### src/rtl/sc_reg_backg_bank.sv
// Background-pattern register bank: ROWS rows of DATAWIDTH bits with per-row load,
// common rotation (manual or ticked) and a handshaked whole-frame transfer written one row per clock.
module sc_reg_backg_bank #(
    parameter int RegBACKGBANK_DATAWIDTH = 8,
    parameter int RegBACKGBANK_ROWS      = 4,
    parameter int RegBACKGBANK_ADDRWIDTH = 2,
    parameter int RegBACKGBANK_TICKWIDTH = 8,
    parameter logic [RegBACKGBANK_DATAWIDTH-1:0] DATA_FIXED_INITREGBACKG = '0
) (
    input  logic                                               SC_RegBACKGBANK_CLOCK_50,
    input  logic                                               SC_RegBACKGBANK_RESET_InLow,
    input  logic                                               SC_RegBACKGBANK_clear_InLow,
    input  logic                                               SC_RegBACKGBANK_load_InLow,
    input  logic [RegBACKGBANK_ADDRWIDTH-1:0]                  SC_RegBACKGBANK_addr_InBUS,
    input  logic [RegBACKGBANK_DATAWIDTH-1:0]                  SC_RegBACKGBANK_data_InBUS,
    input  logic [1:0]                                         SC_RegBACKGBANK_shiftselection_In,
    input  logic                                               SC_RegBACKGBANK_autoshift_In,
    input  logic [RegBACKGBANK_TICKWIDTH-1:0]                  SC_RegBACKGBANK_period_InBUS,
    input  logic                                               SC_RegBACKGBANK_transvalid_In,
    output logic                                               SC_RegBACKGBANK_transready_Out,
    input  logic [RegBACKGBANK_ROWS*RegBACKGBANK_DATAWIDTH-1:0] SC_RegBACKGBANK_transDATA_InBUS,
    output logic                                               SC_RegBACKGBANK_transdone_Out,
    output logic                                               SC_RegBACKGBANK_tick_Out,
    output logic [RegBACKGBANK_ROWS*RegBACKGBANK_DATAWIDTH-1:0] SC_RegBACKGBANK_data_OutBUS,
    output logic [RegBACKGBANK_DATAWIDTH-1:0]                  SC_RegBACKGBANK_rowdata_OutBUS
);
    localparam int DW = RegBACKGBANK_DATAWIDTH;
    localparam int ROWS = RegBACKGBANK_ROWS;
    localparam int AW = RegBACKGBANK_ADDRWIDTH;
    localparam int TW = RegBACKGBANK_TICKWIDTH;

    typedef enum logic [1:0] {ST_IDLE, ST_LOAD, ST_DONE} state_t;

    state_t                     r_state, w_state_next;
    logic [ROWS-1:0][DW-1:0]    r_rows, w_rows_next;
    logic [ROWS-1:0][DW-1:0]    r_frame, w_frame_next;
    logic [ROWS-1:0][DW-1:0]    w_rows_rotl, w_rows_rotr;
    logic [AW-1:0]              r_idx, w_idx_next;
    logic [TW-1:0]              r_count, w_count_next;
    logic [TW-1:0]              w_period_m1;
    logic                       w_clear, w_addr_ok, w_load, w_rot_sel, w_shift, w_tick;

    assign w_clear     = ~SC_RegBACKGBANK_clear_InLow;
    assign w_addr_ok   = (32'(SC_RegBACKGBANK_addr_InBUS) < ROWS);
    assign w_load      = ~SC_RegBACKGBANK_load_InLow & w_addr_ok;
    assign w_rot_sel   = (SC_RegBACKGBANK_shiftselection_In == 2'b01) ||
                         (SC_RegBACKGBANK_shiftselection_In == 2'b10);
    // A period of 0 behaves like 1, so the wrap threshold never underflows.
    assign w_period_m1 = (SC_RegBACKGBANK_period_InBUS == '0) ? '0
                                                               : SC_RegBACKGBANK_period_InBUS - TW'(1);

    genvar gi;
    generate
        for (gi = 0; gi < ROWS; gi++) begin : g_rot
            assign w_rows_rotl[gi] = {r_rows[gi][DW-2:0], r_rows[gi][DW-1]};
            assign w_rows_rotr[gi] = {r_rows[gi][0], r_rows[gi][DW-1:1]};
        end
    endgenerate

    always_comb begin
        w_state_next = r_state;
        w_rows_next  = r_rows;
        w_frame_next = r_frame;
        w_idx_next   = r_idx;
        w_count_next = r_count;
        w_shift      = 1'b0;
        w_tick       = 1'b0;
        case (r_state)
            ST_IDLE: begin
                if (w_clear) begin
                    w_rows_next  = {ROWS{DATA_FIXED_INITREGBACKG}};
                    w_count_next = '0;
                end else if (SC_RegBACKGBANK_transvalid_In) begin
                    w_state_next = ST_LOAD;
                    w_frame_next = SC_RegBACKGBANK_transDATA_InBUS;
                    w_idx_next   = '0;
                    w_count_next = '0;
                end else if (w_load) begin
                    w_rows_next[SC_RegBACKGBANK_addr_InBUS] = SC_RegBACKGBANK_data_InBUS;
                end else if (w_rot_sel) begin
                    if (!SC_RegBACKGBANK_autoshift_In) begin
                        w_shift      = 1'b1;
                        w_count_next = '0;
                    end else if (r_count >= w_period_m1) begin
                        // ">=" lets a period shortened below the count wrap at once.
                        w_shift      = 1'b1;
                        w_tick       = 1'b1;
                        w_count_next = '0;
                    end else begin
                        w_count_next = r_count + TW'(1);
                    end
                end else begin
                    w_count_next = '0;
                end
                if (w_shift) begin
                    w_rows_next = (SC_RegBACKGBANK_shiftselection_In == 2'b01) ? w_rows_rotl
                                                                               : w_rows_rotr;
                end
            end
            ST_LOAD: begin
                w_count_next = '0;
                if (w_clear) begin
                    w_rows_next  = {ROWS{DATA_FIXED_INITREGBACKG}};
                    w_state_next = ST_IDLE;
                end else begin
                    w_rows_next[r_idx] = r_frame[r_idx];
                    if (r_idx == AW'(ROWS - 1)) begin
                        w_state_next = ST_DONE;
                    end else begin
                        w_idx_next = r_idx + AW'(1);
                    end
                end
            end
            ST_DONE: begin
                w_count_next = '0;
                w_state_next = ST_IDLE;
                if (w_clear) begin
                    w_rows_next = {ROWS{DATA_FIXED_INITREGBACKG}};
                end
            end
            default: begin
                w_state_next = ST_IDLE;
            end
        endcase
    end

    always_ff @(posedge SC_RegBACKGBANK_CLOCK_50 or negedge SC_RegBACKGBANK_RESET_InLow) begin
        if (!SC_RegBACKGBANK_RESET_InLow) begin
            r_state <= ST_IDLE;
            r_rows  <= '0;
            r_frame <= '0;
            r_idx   <= '0;
            r_count <= '0;
        end else begin
            r_state <= w_state_next;
            r_rows  <= w_rows_next;
            r_frame <= w_frame_next;
            r_idx   <= w_idx_next;
            r_count <= w_count_next;
        end
    end

    assign SC_RegBACKGBANK_transready_Out = (r_state == ST_IDLE);
    // A clear during the completion cycle aborts the transfer, so no done pulse.
    assign SC_RegBACKGBANK_transdone_Out  = (r_state == ST_DONE) && !w_clear;
    assign SC_RegBACKGBANK_tick_Out       = w_tick;
    assign SC_RegBACKGBANK_data_OutBUS    = r_rows;
    assign SC_RegBACKGBANK_rowdata_OutBUS = w_addr_ok ? r_rows[SC_RegBACKGBANK_addr_InBUS] : '0;

endmodule
### config.mk
export PLATFORM = ihp-sg13g2
export DESIGN_NAME = sc_reg_backg_bank
export DESIGN_NICKNAME = d
export VERILOG_FILES = /design/src/rtl/sc_reg_backg_bank.sv
export SDC_FILE = /design/constraint.sdc
export NUM_CORES = 1
export LEC_CHECK = 0
export BUFFER_PORTS_ARGS = -buffer_cell sg13g2_buf_2
export CAP_MARGIN = 30
export CORE_ASPECT_RATIO = 1.4
export CORE_MARGIN = 30
export CORE_UTILIZATION = 41
export DETAILED_ROUTE_END_ITERATION = 7
export HOLD_SLACK_MARGIN = 0.06
export MAX_ROUTING_LAYER = Metal4
export PLACE_DENSITY = 0.71
export SYNTH_ARGS = -nofsm -noshare
export SYNTH_HDL_FRONTEND = slang
export SYNTH_SLANG_ARGS = --single-unit
export TNS_END_PERCENT = 1
### constraint.sdc
create_clock -name SC_RegBACKGBANK_CLOCK_50 -period 4.9 [get_ports SC_RegBACKGBANK_CLOCK_50]
set_clock_uncertainty 0.1 [all_clocks]
set_input_delay 0.735 -clock SC_RegBACKGBANK_CLOCK_50 [delete_from_list [all_inputs] [get_ports SC_RegBACKGBANK_CLOCK_50]]
set_output_delay 0.735 -clock SC_RegBACKGBANK_CLOCK_50 [all_outputs]
set_load 0.05 [all_outputs]
After elaboration in Yosys (flattened, before gate mapping). Cells that the tools add are included.

Register bits: 76. Logic and storage cells: 97.

Add/subtract/negate cells: 3. Equality and inequality tests: 14. Multiplexer cells: 49. Order comparisons: 5. Reductions and logical operators: 15.

Operators with widths (number): $mux W32 (7); $pmux W32 S3 (1); $mux W8 (11); $bwmux W32 (2); $bmux W8 S2 (2); $demux W8 S2 (2); $mux W2 (8); $pmux W8 S2 (1); $mux W1 (13); $ne A2 B2 Y1 const B (5); $add A8 B1 Y8 const B (1); $ge A8 B8 Y1 (1); $logic_not A8 Y1 (1); $ne A4 B3 Y1 const B (2); $pmux W2 S2 (2); $sub A8 B1 Y8 const B (1); $eq A2 B2 Y1 const B (3); $lt A2 B3 Y1 const B (2); $reduce_and A3 Y1 (2); $reduce_and A5 Y1 (1); $eq A2 B1 Y1 const B (2); $ge A2 B1 Y1 const B (2); $ne A4 B4 Y1 const B (1); $reduce_and A4 Y1 (1); 9 further kinds (12).

Depth between registers and ports, before layout. Gate-level depths: netlist of run 1.

Depth in word-level cells: 12. Mapped depth: 13. Mapped depth without buffers: 9.

Worst setup path after synthesis of run 1. No wires, ideal clock.

Path type: in2out. Start point: in SC_RegBACKGBANK_period_InBUS[1]. End point: out SC_RegBACKGBANK_tick_Out. Arrival: 1.869 ns. Stages on the path: 9. Setup slack: 2.196 ns. Path through: buf_16 -> nor2b_1 -> nand3_1 -> nand4_1 -> nand4_1 -> a221oi_1 -> nand2b_1 -> a21oi_1 -> and3_1.

Longest elaborated chain between the ends: 10.

Ends and longest elaborated chain: start, declared (RTL line 18) `input logic [RegBACKGBANK_TICKWIDTH-1:0] SC_RegBACKGBANK_period_InBUS,`; $sub A8 B1 Y8 or $logic_not A8 Y1 (tied branches) (RTL line 50, 49); $mux W8 * (RTL line 49) `assign w_period_m1 = (SC_RegBACKGBANK_period_InBUS == '0) ? '0`; $ge A8 B8 Y1 * (RTL line 84) `end else if (r_count >= w_period_m1) begin`; $mux W1 * (RTL line 84); $mux W1 * (RTL line 81) `if (!SC_RegBACKGBANK_autoshift_In) begin`; $mux W1 * (RTL line 80) `end else if (w_rot_sel) begin`; $mux W1 * (RTL line 78) `end else if (w_load) begin`; $mux W1 * (RTL line 73) `end else if (SC_RegBACKGBANK_transvalid_In) begin`; $mux W1 * (RTL line 70) `if (w_clear) begin`; $mux W1 * (RTL line 68) `case (r_state)`; end, declared (RTL line 23) `output logic SC_RegBACKGBANK_tick_Out,`.

Mark *: on every way between the ends. The rest lies on a longest branch, timed or not.

Final worst setup path of run 1. Same ends and word-level chain as after synthesis.

==> results.py, run 1 <==
metrics = {
    "status": {
        "run_status": "complete, but fails checks",
        "violations": "fanout limit",
    },
    "sta": {
        "rsz0062_at_grt": "false",
        "fin_crit_sh": 0.626,
        "period_needed_ns": 3.07,
        "worst-slew-pin-transition_ns": 0.411,
        "timing.setup.tns_ns": 0,
        "final-hold-violation-count": 0,
        "fmaxAchievable_mhz": 326,
        "setup_viol": 0,
        "final_max_slew_viol_count": 0,
        "relSlewSlack": 0.836,
        "number_of_max_fanout_violations_in_the_final_report": 1,
    },
    "yosys": {
        "synth_nets": 641,
        "netlist_top_cells_area": "dfrbpq_1, nand2_1, mux2_1, o21ai_1, a221oi_1",
        "syn-cell-area_mm2": 0.00926,
        "syn-mean-instance-area_um2": 15.9,
        "synthCells": 583,
        "ys_seq_area_frac": 0.402,
        "yosys_warnings": 1,
        "synth_seq_cells": 76,
        "synth.top_cell.area_share": 0.402,
        "synth.largest_area_cell": "dfrbpq_1",
        "synth-main-ff-cell": "dfrbpq_1",
        "synth.distinct_cells": 35,
    },
    "cells_and_area": {
        "most_common_cell_after_layout_fill_and_taps_aside": "nand2_1",
        "layout-area-overhead-vs-synth_pct": 14.1,
        "final.fill_count": 1333,
        "postLayoutCellArea_mm2": 0.0106,
        "antenna-diode-count": 0,
        "nNetsFinal": 763,
        "layout-drive-gt1-share": 0.188,
        "commonest_cells_after_routing_fill_and_taps_aside": "nand2_1, buf_2, dfrbpq_1, o21ai_1, a21oi_1",
    },
    "power": {
        "total_leakage_power_uw": 0.772,
        "ir_drop_v": 0.00675,
        "power_switching_share": 0.256,
        "power.internal_uw": 1660,
        "pwr-share-seq": 0.495,
        "power_per_unit_of_standard_cell_area_mw_per_mm2": 212,
        "p_comb_frac": 0.192,
        "switching_power_uw": 572,
        "power_share_of_the_clock_group": 0.313,
    },
    "detailed_routing": {
        "wl_metal2_mm": 12.0,
        "routed_wire_length_per_instance_um": 33.6,
        "postRouteAntennaNets": 0,
        "vias": 4941,
        "drt_drc_violations_left": 0,
        "drt_iter0_drc": 319,
        "vias_per_cell": 6.99,
        "dr.pass1.iters": 5,
        "maxUsedRoutingLayer": "Metal4",
        "metal4WireLength_mm": 1.40,
        "routed_wirelength_mm": 23.7,
        "metal3RoutedLength_mm": 10.3,
    },
    "global_routing": {
        "grt-ovfl-total": 0,
        "global_route_usage_sum": 0.0987,
        "antenna_found_initial": 0,
        "first_pass_grt_wire_length_mm": 35.5,
        "number_of_global_route_vias_before_repair": 4812,
        "grt_start_max_net_pins": 17,
    },
    "setup_path": {
        "critical_path.max_fanout": 8,
        "cp_data_required_time_ns": 4.07,
        "reg2reg_setup_slack_ns": 2.41,
        "worstSetupStartpointType": "input port",
        "arrival_ns": 2.23,
        "rr_worst_depth": 13,
        "type_of_destination_of_the_critical_path": "primary output",
        "crit_type": "in -> out",
    },
    "clocking": {
        "cts_hold_repair.buffers": 0,
        "clock_tree_from_tritoncts": "done",
        "h-tree-depth": 4,
        "cts_root_buf": "buf_8",
        "clkSinkCount": 76,
        "post_cts_setup_repair_bufs": 0,
        "insertion_delay_ns": 0.30,
        "cts.repair.resized": 0,
        "ctsLongestPathBuffers": 2,
        "cts-buffers-inserted": 17,
        "clkTransAtPathRegs_ns": 0.03,
    },
    "die": {
        "dieArea_mm2": 0.0445,
        "placeable_core_area_mm2": 0.0220,
        "placementRows": 46,
        "die_w_um": 187,
        "initial_core_util": 0.420,
        "number_of_top_level_pins": 101,
        "tap_cells": 0,
        "die-height_um": 238,
    },
    "run": {
        "number_of_maximum_capacitance_constraint_violations": 0,
    },
    "hold_path": {
        "hold_class": "reg -> reg",
        "timing.hold.worst_path_depth": 1,
    },
    "place": {
        "placed_cell_area_mm2": 0.00979,
        "gpl.final_weighted_congestion": 0.698,
        "place.port_buffers": 100,
        "hpwl_mm": 19.1,
    },
}
-- power by group through the flow --
stage	clock network (uW)	logic [uW]	registers, uW
2_1_floorplan	0	274	1130
3_3_place_gp	0	422	1110
3_5_place_dp	0	430	1110
4_1_cts	707	432	1110
5_1_grt	731	468	1120
6_report	700	431	1110
-- metal layers --
metal / up-vias / global-route usage
Metal2: 2325 / 0.180
Metal1: 2395 / -
Metal3: 221 / 0.110
Metal5: - / -
Metal4: 0 / 0.00273
-- path summary, 6_finish.rpt --
kind | start | end
max in group asynchronous | SC_RegBACKGBANK_RESET_InLow | r_frame[0]
setup / recovery | SC_RegBACKGBANK_period_InBUS[1] | SC_RegBACKGBANK_tick_Out
setup reg to reg | r_count[1] | SC_RegBACKGBANK_data_OutBUS[10]
hold reg to reg | r_frame[28] | r_frame[28]
min in group asynchronous | SC_RegBACKGBANK_RESET_InLow | SC_RegBACKGBANK_data_OutBUS[26]
hold / removal | r_frame[28] | r_frame[28]
-- registers in the layout, summed over array words and instances, names as in the netlist --
name	count
SC_RegBACKGBANK_data_OutBUS	32
r_count	8
r_frame	32
r_idx	2
r_state	2
-- area by class of cell --
cell class              count  area [um2]  share of cell area
inverters                  14        76.2             0.00722
multi-input cells         446        4720               0.447
clock inverters             4        21.8             0.00206
clock buffers              17         749              0.0710
repair buffers            150        1270               0.120
flip-flops and latches     76        3720               0.353
-- cell usage after synthesis (7+ instances only) --
master	count
mux4_1	8
nand3_1	7
mux2_1	34
dfrbpq_1	76
o21ai_1	58
a221oi_1	36
a21o_1	13
nand2b_1	11
buf_1	22
inv_1	14
buf_8	7
nand2_1	122
nor2b_1	11
nor3_1	36
nor2_1	14
a21oi_1	54
-- worst max-delay path: stages --
cell	delay [ns]
buf_2	0.06
buf_1	0.13
nor2b_1	0.11
nand3_1	0.15
nand4_1	0.09
nand4_1	0.12
a221oi_1	0.33
nand2b_1	0.12
a21oi_1	0.09
and3_1	0.13
buf_2	0.15
-- per-stage QoR --
stage          utilization  std cells  setup slack [ns]  total power (uW)  hold slack [ns]
3_5_place_dp         0.444        686              1.86              1540            0.213
5_1_grt              0.479        707              1.69              2320            0.233
3_3_place_gp         0.444        686              1.92              1530            0.212
2_1_floorplan            -        583              2.20              1400            0.184
4_1_cts              0.479        707              1.85              2250            0.221
6_report             0.479        707              1.83              2240            0.219
-- cell families (layout without fill, tap and decap cells) --
kind of cell	Yosys count	in the layout	share of synthesized area
simple gates	237	237	0.217
compound gates	164	164	0.188
flops	76	76	0.402
buf+inv	61	185	0.0880
mux	42	42	0.0996
xor+xnor	3	3	0.00470
Note: power is estimated with default switching activity, not from simulation.
==> inputs of run 2 (changes only) <==
Settings changed: PLACE_DENSITY 0.71 to 0.73.
Clock period 4.9 ns to 2.8 ns, I/O delays scaled along.
==> run 2 against run 1 <==
Compared with the run above: the run still ends with fanout limit unresolved; combinational power increased by 77%; utilization increased by 0.12 points; non-clock buffer count increased by 3; sequential power increased by 75%.
==> results.py, run 2 (synthesized netlist as in run 1, its figures left out) <==
metrics = {
    "sta": {
        "timing.setup.tns_ns": 0,
        "fin_crit_sh": 0.898,
        "rsz0062_at_grt": "false",
        "worst-slew-pin-transition_ns": 0.459,
        "fmaxAchievable_mhz": 398,
        "final_max_slew_viol_count": 0,
        "period_needed_ns": 2.51,
        "hold-worst-slack_ns": 0.217,
        "relSlewSlack": 0.817,
        "final-hold-violation-count": 0,
        "setup_viol": 0,
        "number_of_max_fanout_violations_in_the_final_report": 1,
    },
    "setup_path": {
        "type_of_destination_of_the_critical_path": "primary output",
        "critical_path.slowest_cell": "a221oi_1",
        "rr_worst_depth": 12,
        "critical_path.reg2reg.startpoint": "r_count[1]",
        "critical-path-top-delay-family": "compound AO/OA/AOI/OAI gates",
        "worst-path-buf-inv": 2,
        "critical_path.max_fanout": 8,
        "r2r_end": "SC_RegBACKGBANK_data_OutBUS[21]",
        "timing.critical_path.from": "r_count[1]",
        "cp_data_required_time_ns": 2.28,
        "crit_chain": "buf_1, and3_1, a21oi_1, o21ai_1, a221oi_1, a221oi_1, nand2b_1, a21oi_1, and3_1, buf_2",
        "cpPeakStageDelay_ns": 0.32,
        "arrival_ns": 1.99,
        "worstSetupStartpointType": "flop",
        "reg2reg_setup_slack_ns": 0.49,
        "crit_type": "reg -> out",
    },
    "power": {
        "pwr-share-seq": 0.494,
        "switching_power_uw": 1000,
        "power_share_of_the_clock_group": 0.312,
        "total_leakage_power_uw": 0.775,
        "power_per_unit_of_standard_cell_area_mw_per_mm2": 370,
        "power_switching_share": 0.256,
        "p_comb_frac": 0.194,
        "ir_drop_v": 0.00616,
        "power.internal_uw": 2910,
    },
    "global_routing": {
        "number_of_global_route_vias_before_repair": 4739,
        "first_pass_grt_wire_length_mm": 34.9,
        "global_route_usage_sum": 0.0972,
        "grt-ovfl-total": 0,
        "grt_start_max_net_pins": 17,
        "antenna_found_initial": 0,
    },
    "clocking": {
        "cts-buffers-inserted": 17,
        "post_cts_setup_repair_bufs": 0,
        "h-tree-depth": 4,
        "cts_hold_repair.buffers": 0,
        "clock_tree_from_tritoncts": "done",
        "cts.repair.resized": 0,
        "clkTransAtPathRegs_ns": 0.03,
        "ctsLongestPathBuffers": 2,
        "clkSinkCount": 76,
        "insertion_delay_ns": 0.30,
        "cts_root_buf": "buf_8",
    },
    "place": {
        "numPlacedInstances": 689,
        "place.port_buffers": 100,
        "hpwl_mm": 19.2,
        "gpl.final_weighted_congestion": 0.697,
    },
    "die": {
        "initial_core_util": 0.420,
        "die_w_um": 187,
        "die-height_um": 238,
        "dieArea_mm2": 0.0445,
        "tap_cells": 0,
        "placeable_core_area_mm2": 0.0220,
        "number_of_top_level_pins": 101,
        "placementRows": 46,
    },
    "hold_path": {
        "hold_sp": "SC_RegBACKGBANK_transDATA_InBUS[28]",
        "timing.hold.worst_path_depth": 2,
        "min_delay_worst_endpoint": "r_frame[28]",
        "hold_class": "in -> reg",
    },
    "detailed_routing": {
        "drt_iter0_drc": 417,
        "routed_wirelength_mm": 23.8,
        "routed_wire_length_per_instance_um": 33.5,
        "postRouteAntennaNets": 0,
        "dr.pass1.iters": 5,
        "vias": 4954,
        "vias_per_cell": 6.98,
        "drt_drc_violations_left": 0,
    },
    "status": {
        "violations": "fanout limit",
        "run_status": "complete, but fails checks",
    },
    "cells_and_area": {
        "commonest_cells_after_routing_fill_and_taps_aside": "nand2_1, buf_2, dfrbpq_1, o21ai_1, a21oi_1",
        "antenna-diode-count": 0,
        "most_common_cell_after_layout_fill_and_taps_aside": "nand2_1",
        "fin_cells": 710,
        "layout-drive-gt1-share": 0.192,
        "layout-area-overhead-vs-synth_pct": 14.4,
        "nNetsFinal": 766,
    },
    "run": {
        "number_of_maximum_capacitance_constraint_violations": 0,
    },
}
-- run 2: through the flow --
stage	total power, uW	instance area (um2)	setup slack (ns)	util
finish	3920	10600	0.285	0.480
global route	4060	10600	0.0825	0.480
CTS	3930	10600	0.281	0.480
detailed placement	2700	9810	0.337	0.445
global placement	2680	9810	0.410	0.445
floorplan	2460	9260	0.726	-
-- run 2: worst max-delay path by stage --
stage,to,depth (start not counted)
final,SC_RegBACKGBANK_tick_Out,10
after global routing,SC_RegBACKGBANK_tick_Out,10
after CTS,SC_RegBACKGBANK_tick_Out,10
after detailed placement,SC_RegBACKGBANK_data_OutBUS[21],13
after global placement,SC_RegBACKGBANK_data_OutBUS[26],13
after floorplan,SC_RegBACKGBANK_tick_Out,9
-- run 2: layout make-up --
cell class | count | area [um2]
fillers | 1311 | 11400
multi-input cells | 446 | 4720
flip-flops and latches | 76 | 3720
repair buffers | 153 | 1300
clock buffers | 17 | 749
inverters | 14 | 76.2
clock inverters | 4 | 21.8
-- run 2: power by group through the flow --
stage / clock network [uW] / registers, uW / logic, uW
after floorplan: 0 / 1980 / 480
after global placement: 0 / 1940 / 738
after detailed placement: 0 / 1950 / 756
after CTS: 1230 / 1940 / 762
after global routing: 1270 / 1960 / 825
final: 1220 / 1940 / 761
-- run 2: metal layers --
metal   wire [um]  up-vias  track usage
Metal4       1640        0      0.00243
Metal2      12000     2294        0.181
Metal5          0        -            -
Metal1          -     2413            -
Metal3      10100      247        0.107
==> inputs of run 3 (changes only) <==
Settings changed: ABC_AREA from default to 1.
==> run 3 against run 2 <==
Compared with the run above: the flow still finishes with violations (fanout limit); sequential power fell by 4%; die area rose by 3.8%; utilization rose by 0.59 points; non-clock buffer count rose by 11; final area rose by 8.4%; clock power barely moved; count of clock-buffer cells in the layout did not move; critical path depth rose by 9; sequential share of layout area fell by 2.7 points; via count rose by 10%; largest power group unchanged; highest routed layer unchanged.
==> results.py, run 3 <==
metrics = {
    "sta": {
        "number_of_max_fanout_violations_in_the_final_report": 1,
        "period_needed_ns": 2.11,
        "final-hold-violation-count": 0,
        "worst-slew-pin-transition_ns": 0.397,
        "setup_viol": 0,
        "rsz0062_at_grt": "false",
        "finalWorstSetupSlack_ns": 0.687,
        "relSlewSlack": 0.842,
        "timing.setup.tns_ns": 0,
        "fmaxAchievable_mhz": 473,
        "final_max_slew_viol_count": 0,
        "fin_crit_sh": 0.754,
    },
    "die": {
        "number_of_top_level_pins": 101,
        "placementRows": 48,
        "die-height_um": 242,
        "initial_core_util": 0.413,
        "tap_cells": 0,
        "dieArea_mm2": 0.0461,
        "placeable_core_area_mm2": 0.0236,
        "die_w_um": 190,
    },
    "yosys": {
        "synthCells": 766,
        "synth.top_cell.area_share": 0.382,
        "synth.distinct_cells": 27,
        "netlist_top_cells_area": "dfrbpq_1, nand2_1, nand3_1, mux2_1, o21ai_1",
        "syn-mean-instance-area_um2": 12.7,
        "synth.cells.most_frequent": "nand2_1, dfrbpq_1, nand3_1",
        "yosys_warnings": 1,
        "syn-cell-area_mm2": 0.00975,
        "synth-main-ff-cell": "dfrbpq_1",
        "synth.largest_area_cell": "dfrbpq_1",
        "ys_seq_area_frac": 0.382,
        "synth_nets": 824,
        "post-synth-top-count-cell": "nand2_1",
        "synth_seq_cells": 76,
    },
    "cells_and_area": {
        "layout-area-overhead-vs-synth_pct": 17.7,
        "postLayoutCellArea_mm2": 0.0115,
        "most_common_cell_after_layout_fill_and_taps_aside": "nand2_1",
        "nNetsFinal": 965,
        "antenna-diode-count": 0,
        "commonest_cells_after_routing_fill_and_taps_aside": "nand2_1, buf_2, dfrbpq_1, inv_1, nand3_1",
        "layout.core_utilization": 0.486,
        "final.fill_count": 1477,
        "layout-drive-gt1-share": 0.183,
    },
    "clocking": {
        "ctsLongestPathBuffers": 2,
        "cts_hold_repair.buffers": 0,
        "cts.repair.resized": 0,
        "clkSinkCount": 76,
        "insertion_delay_ns": 0.30,
        "cts-buffers-inserted": 17,
        "h-tree-depth": 4,
        "clock_tree_from_tritoncts": "done",
        "cts_root_buf": "buf_8",
        "clkTransAtPathRegs_ns": 0.03,
        "post_cts_setup_repair_bufs": 0,
    },
    "setup_path": {
        "critical_path.slowest_cell": "buf_1",
        "arrival_ns": 2.18,
        "timing.critical_path.mode_cell": "nand2_2",
        "timing.critical_path.from": "SC_RegBACKGBANK_period_InBUS[0]",
        "cpPeakStageDelay_ns": 0.24,
        "rr_worst_depth": 19,
        "critical-path-top-delay-family": "simple AND/OR/NAND/NOR gates",
        "worstSetupStartpointType": "input port",
        "crit_type": "in -> reg",
        "reg2reg_setup_slack_ns": 0.92,
        "critical_path.reg2reg.startpoint": "r_count[1]",
        "critical_path.max_fanout": 8,
        "type_of_destination_of_the_critical_path": "flop",
        "worst-path-buf-inv": 4,
        "setup.worst_path.end": "SC_RegBACKGBANK_data_OutBUS[12]",
        "cp_data_required_time_ns": 2.87,
        "cp.depth": 19,
        "r2r_end": "SC_RegBACKGBANK_data_OutBUS[12]",
        "crit_chain": "buf_2, nor2_2, nand3_1, nor2_2, nand3_1, nor2_1, nand2b_1, nor2_1, nand2_1, nand2_2, nand2_2, nand2_2, buf_1, nand2_1, nor2b_2, buf_1, inv_8, nand2_2, nand2_1",
    },
    "global_routing": {
        "first_pass_grt_wire_length_mm": 36.2,
        "number_of_global_route_vias_before_repair": 5267,
        "global_route_usage_sum": 0.0979,
        "antenna_found_initial": 0,
        "grt_start_max_net_pins": 17,
        "grt-ovfl-total": 0,
    },
    "detailed_routing": {
        "drt_drc_violations_left": 0,
        "wl_metal2_mm": 12.3,
        "metal4WireLength_mm": 1.72,
        "dr.pass1.iters": 4,
        "routed_wire_length_per_instance_um": 26.6,
        "drt_iter0_drc": 367,
        "vias": 5448,
        "postRouteAntennaNets": 0,
        "vias_per_cell": 5.99,
        "maxUsedRoutingLayer": "Metal4",
        "routed_wirelength_mm": 24.2,
        "metal3RoutedLength_mm": 10.2,
    },
    "run": {
        "number_of_maximum_capacitance_constraint_violations": 0,
    },
    "place": {
        "place.port_buffers": 100,
        "gpl.final_weighted_congestion": 0.661,
        "placed_cell_area_mm2": 0.0107,
        "hpwl_mm": 19.9,
        "place_worst_setup_slack_ns": 0.390,
    },
    "power": {
        "power_per_unit_of_standard_cell_area_mw_per_mm2": 341,
        "ir_drop_v": 0.00669,
        "power_uw": 3920,
        "total_leakage_power_uw": 0.812,
    },
    "status": {
        "violations": "fanout limit",
        "run_status": "complete, but fails checks",
    },
    "hold_path": {
        "timing.hold.worst_path_depth": 3,
        "hold_sp": "SC_RegBACKGBANK_transDATA_InBUS[22]",
        "hold_class": "in -> reg",
    },
}
run 3: cell types whose count changed after synthesis, moves of 9 or more:
cell      previous run  this run
a21o_1              13         1
a21oi_1             54        23
a221oi_1            36         0
a22oi_1              1        24
buf_1               22        32
inv_1               14        65
nand2_1            122       261
nand2_2              4        37
nand3_1              7        69
nor2_1              14        38
nor2b_1             11         2
nor3_1              36        10
run 3: through the flow:
step,cells,hold slack [ns]
after floorplan,766,0.179
after global placement,888,0.204
after detailed placement,888,0.205
after CTS,909,0.167
after global routing,909,0.172
final,909,0.194
run 3: worst reg2reg max path, stage delays in order, from the launching register on:
cell and delay (ns):
dfrbpq_1 0.21, nand2b_1 0.09, nand2_1 0.05, nand2_1 0.04, nand2_1 0.05, nand3_1 0.04
nand2_1 0.05, nand2_1 0.04, nand2_1 0.05, nand2_1 0.04, nand2_2 0.07, nand2_2 0.06
nand2_2 0.09, buf_1 0.18, nand2_1 0.06, nor2b_2 0.11, buf_1 0.24, inv_8 0.08
nand2_2 0.04, nand2_1 0.06
run 3: metal layers:
| metal | track usage | up-vias |
|---|---|---|
| Metal1 | - | 2825 |
| Metal3 | 0.106 | 211 |
| Metal5 | - | - |
| Metal2 | 0.184 | 2412 |
| Metal4 | 0.00223 | 0 |
run 3: how the worst min path moves through the flow:
stage / slack, ns / to
global route: 0.17 / r_frame[22]
floorplan: 0.18 / r_frame[22]
finish: 0.19 / r_frame[22]
detailed placement: 0.21 / r_count[6]
CTS: 0.17 / r_frame[22]
global placement: 0.20 / r_count[4]
run 3: kinds of logic after synthesis:
kind of cell	after synthesis	share of synthesized area
buffers and inverters	111	0.0864
xor gates and xnor gates	3	0.00447
muxes	31	0.0577
AOI/OAI and AO/OA	104	0.102
and+or+nand+nor	441	0.367
DFF	76	0.382
run 3: area by class of cell:
type,count,area (um2),area share
multi-input combinational,579,5180,0.452
inverter,69,426,0.0371
clock buffer,17,749,0.0653
timing repair buffer,164,1370,0.120
clock inverter,4,21.8,0.00190
sequential,76,3720,0.324
run 3: where the power goes:
part | internal [uW] | switching, uW
Sequential | 1730 | 143
Combinational | 280 | 547
Clock | 858 | 357
Total | 2870 | 1050
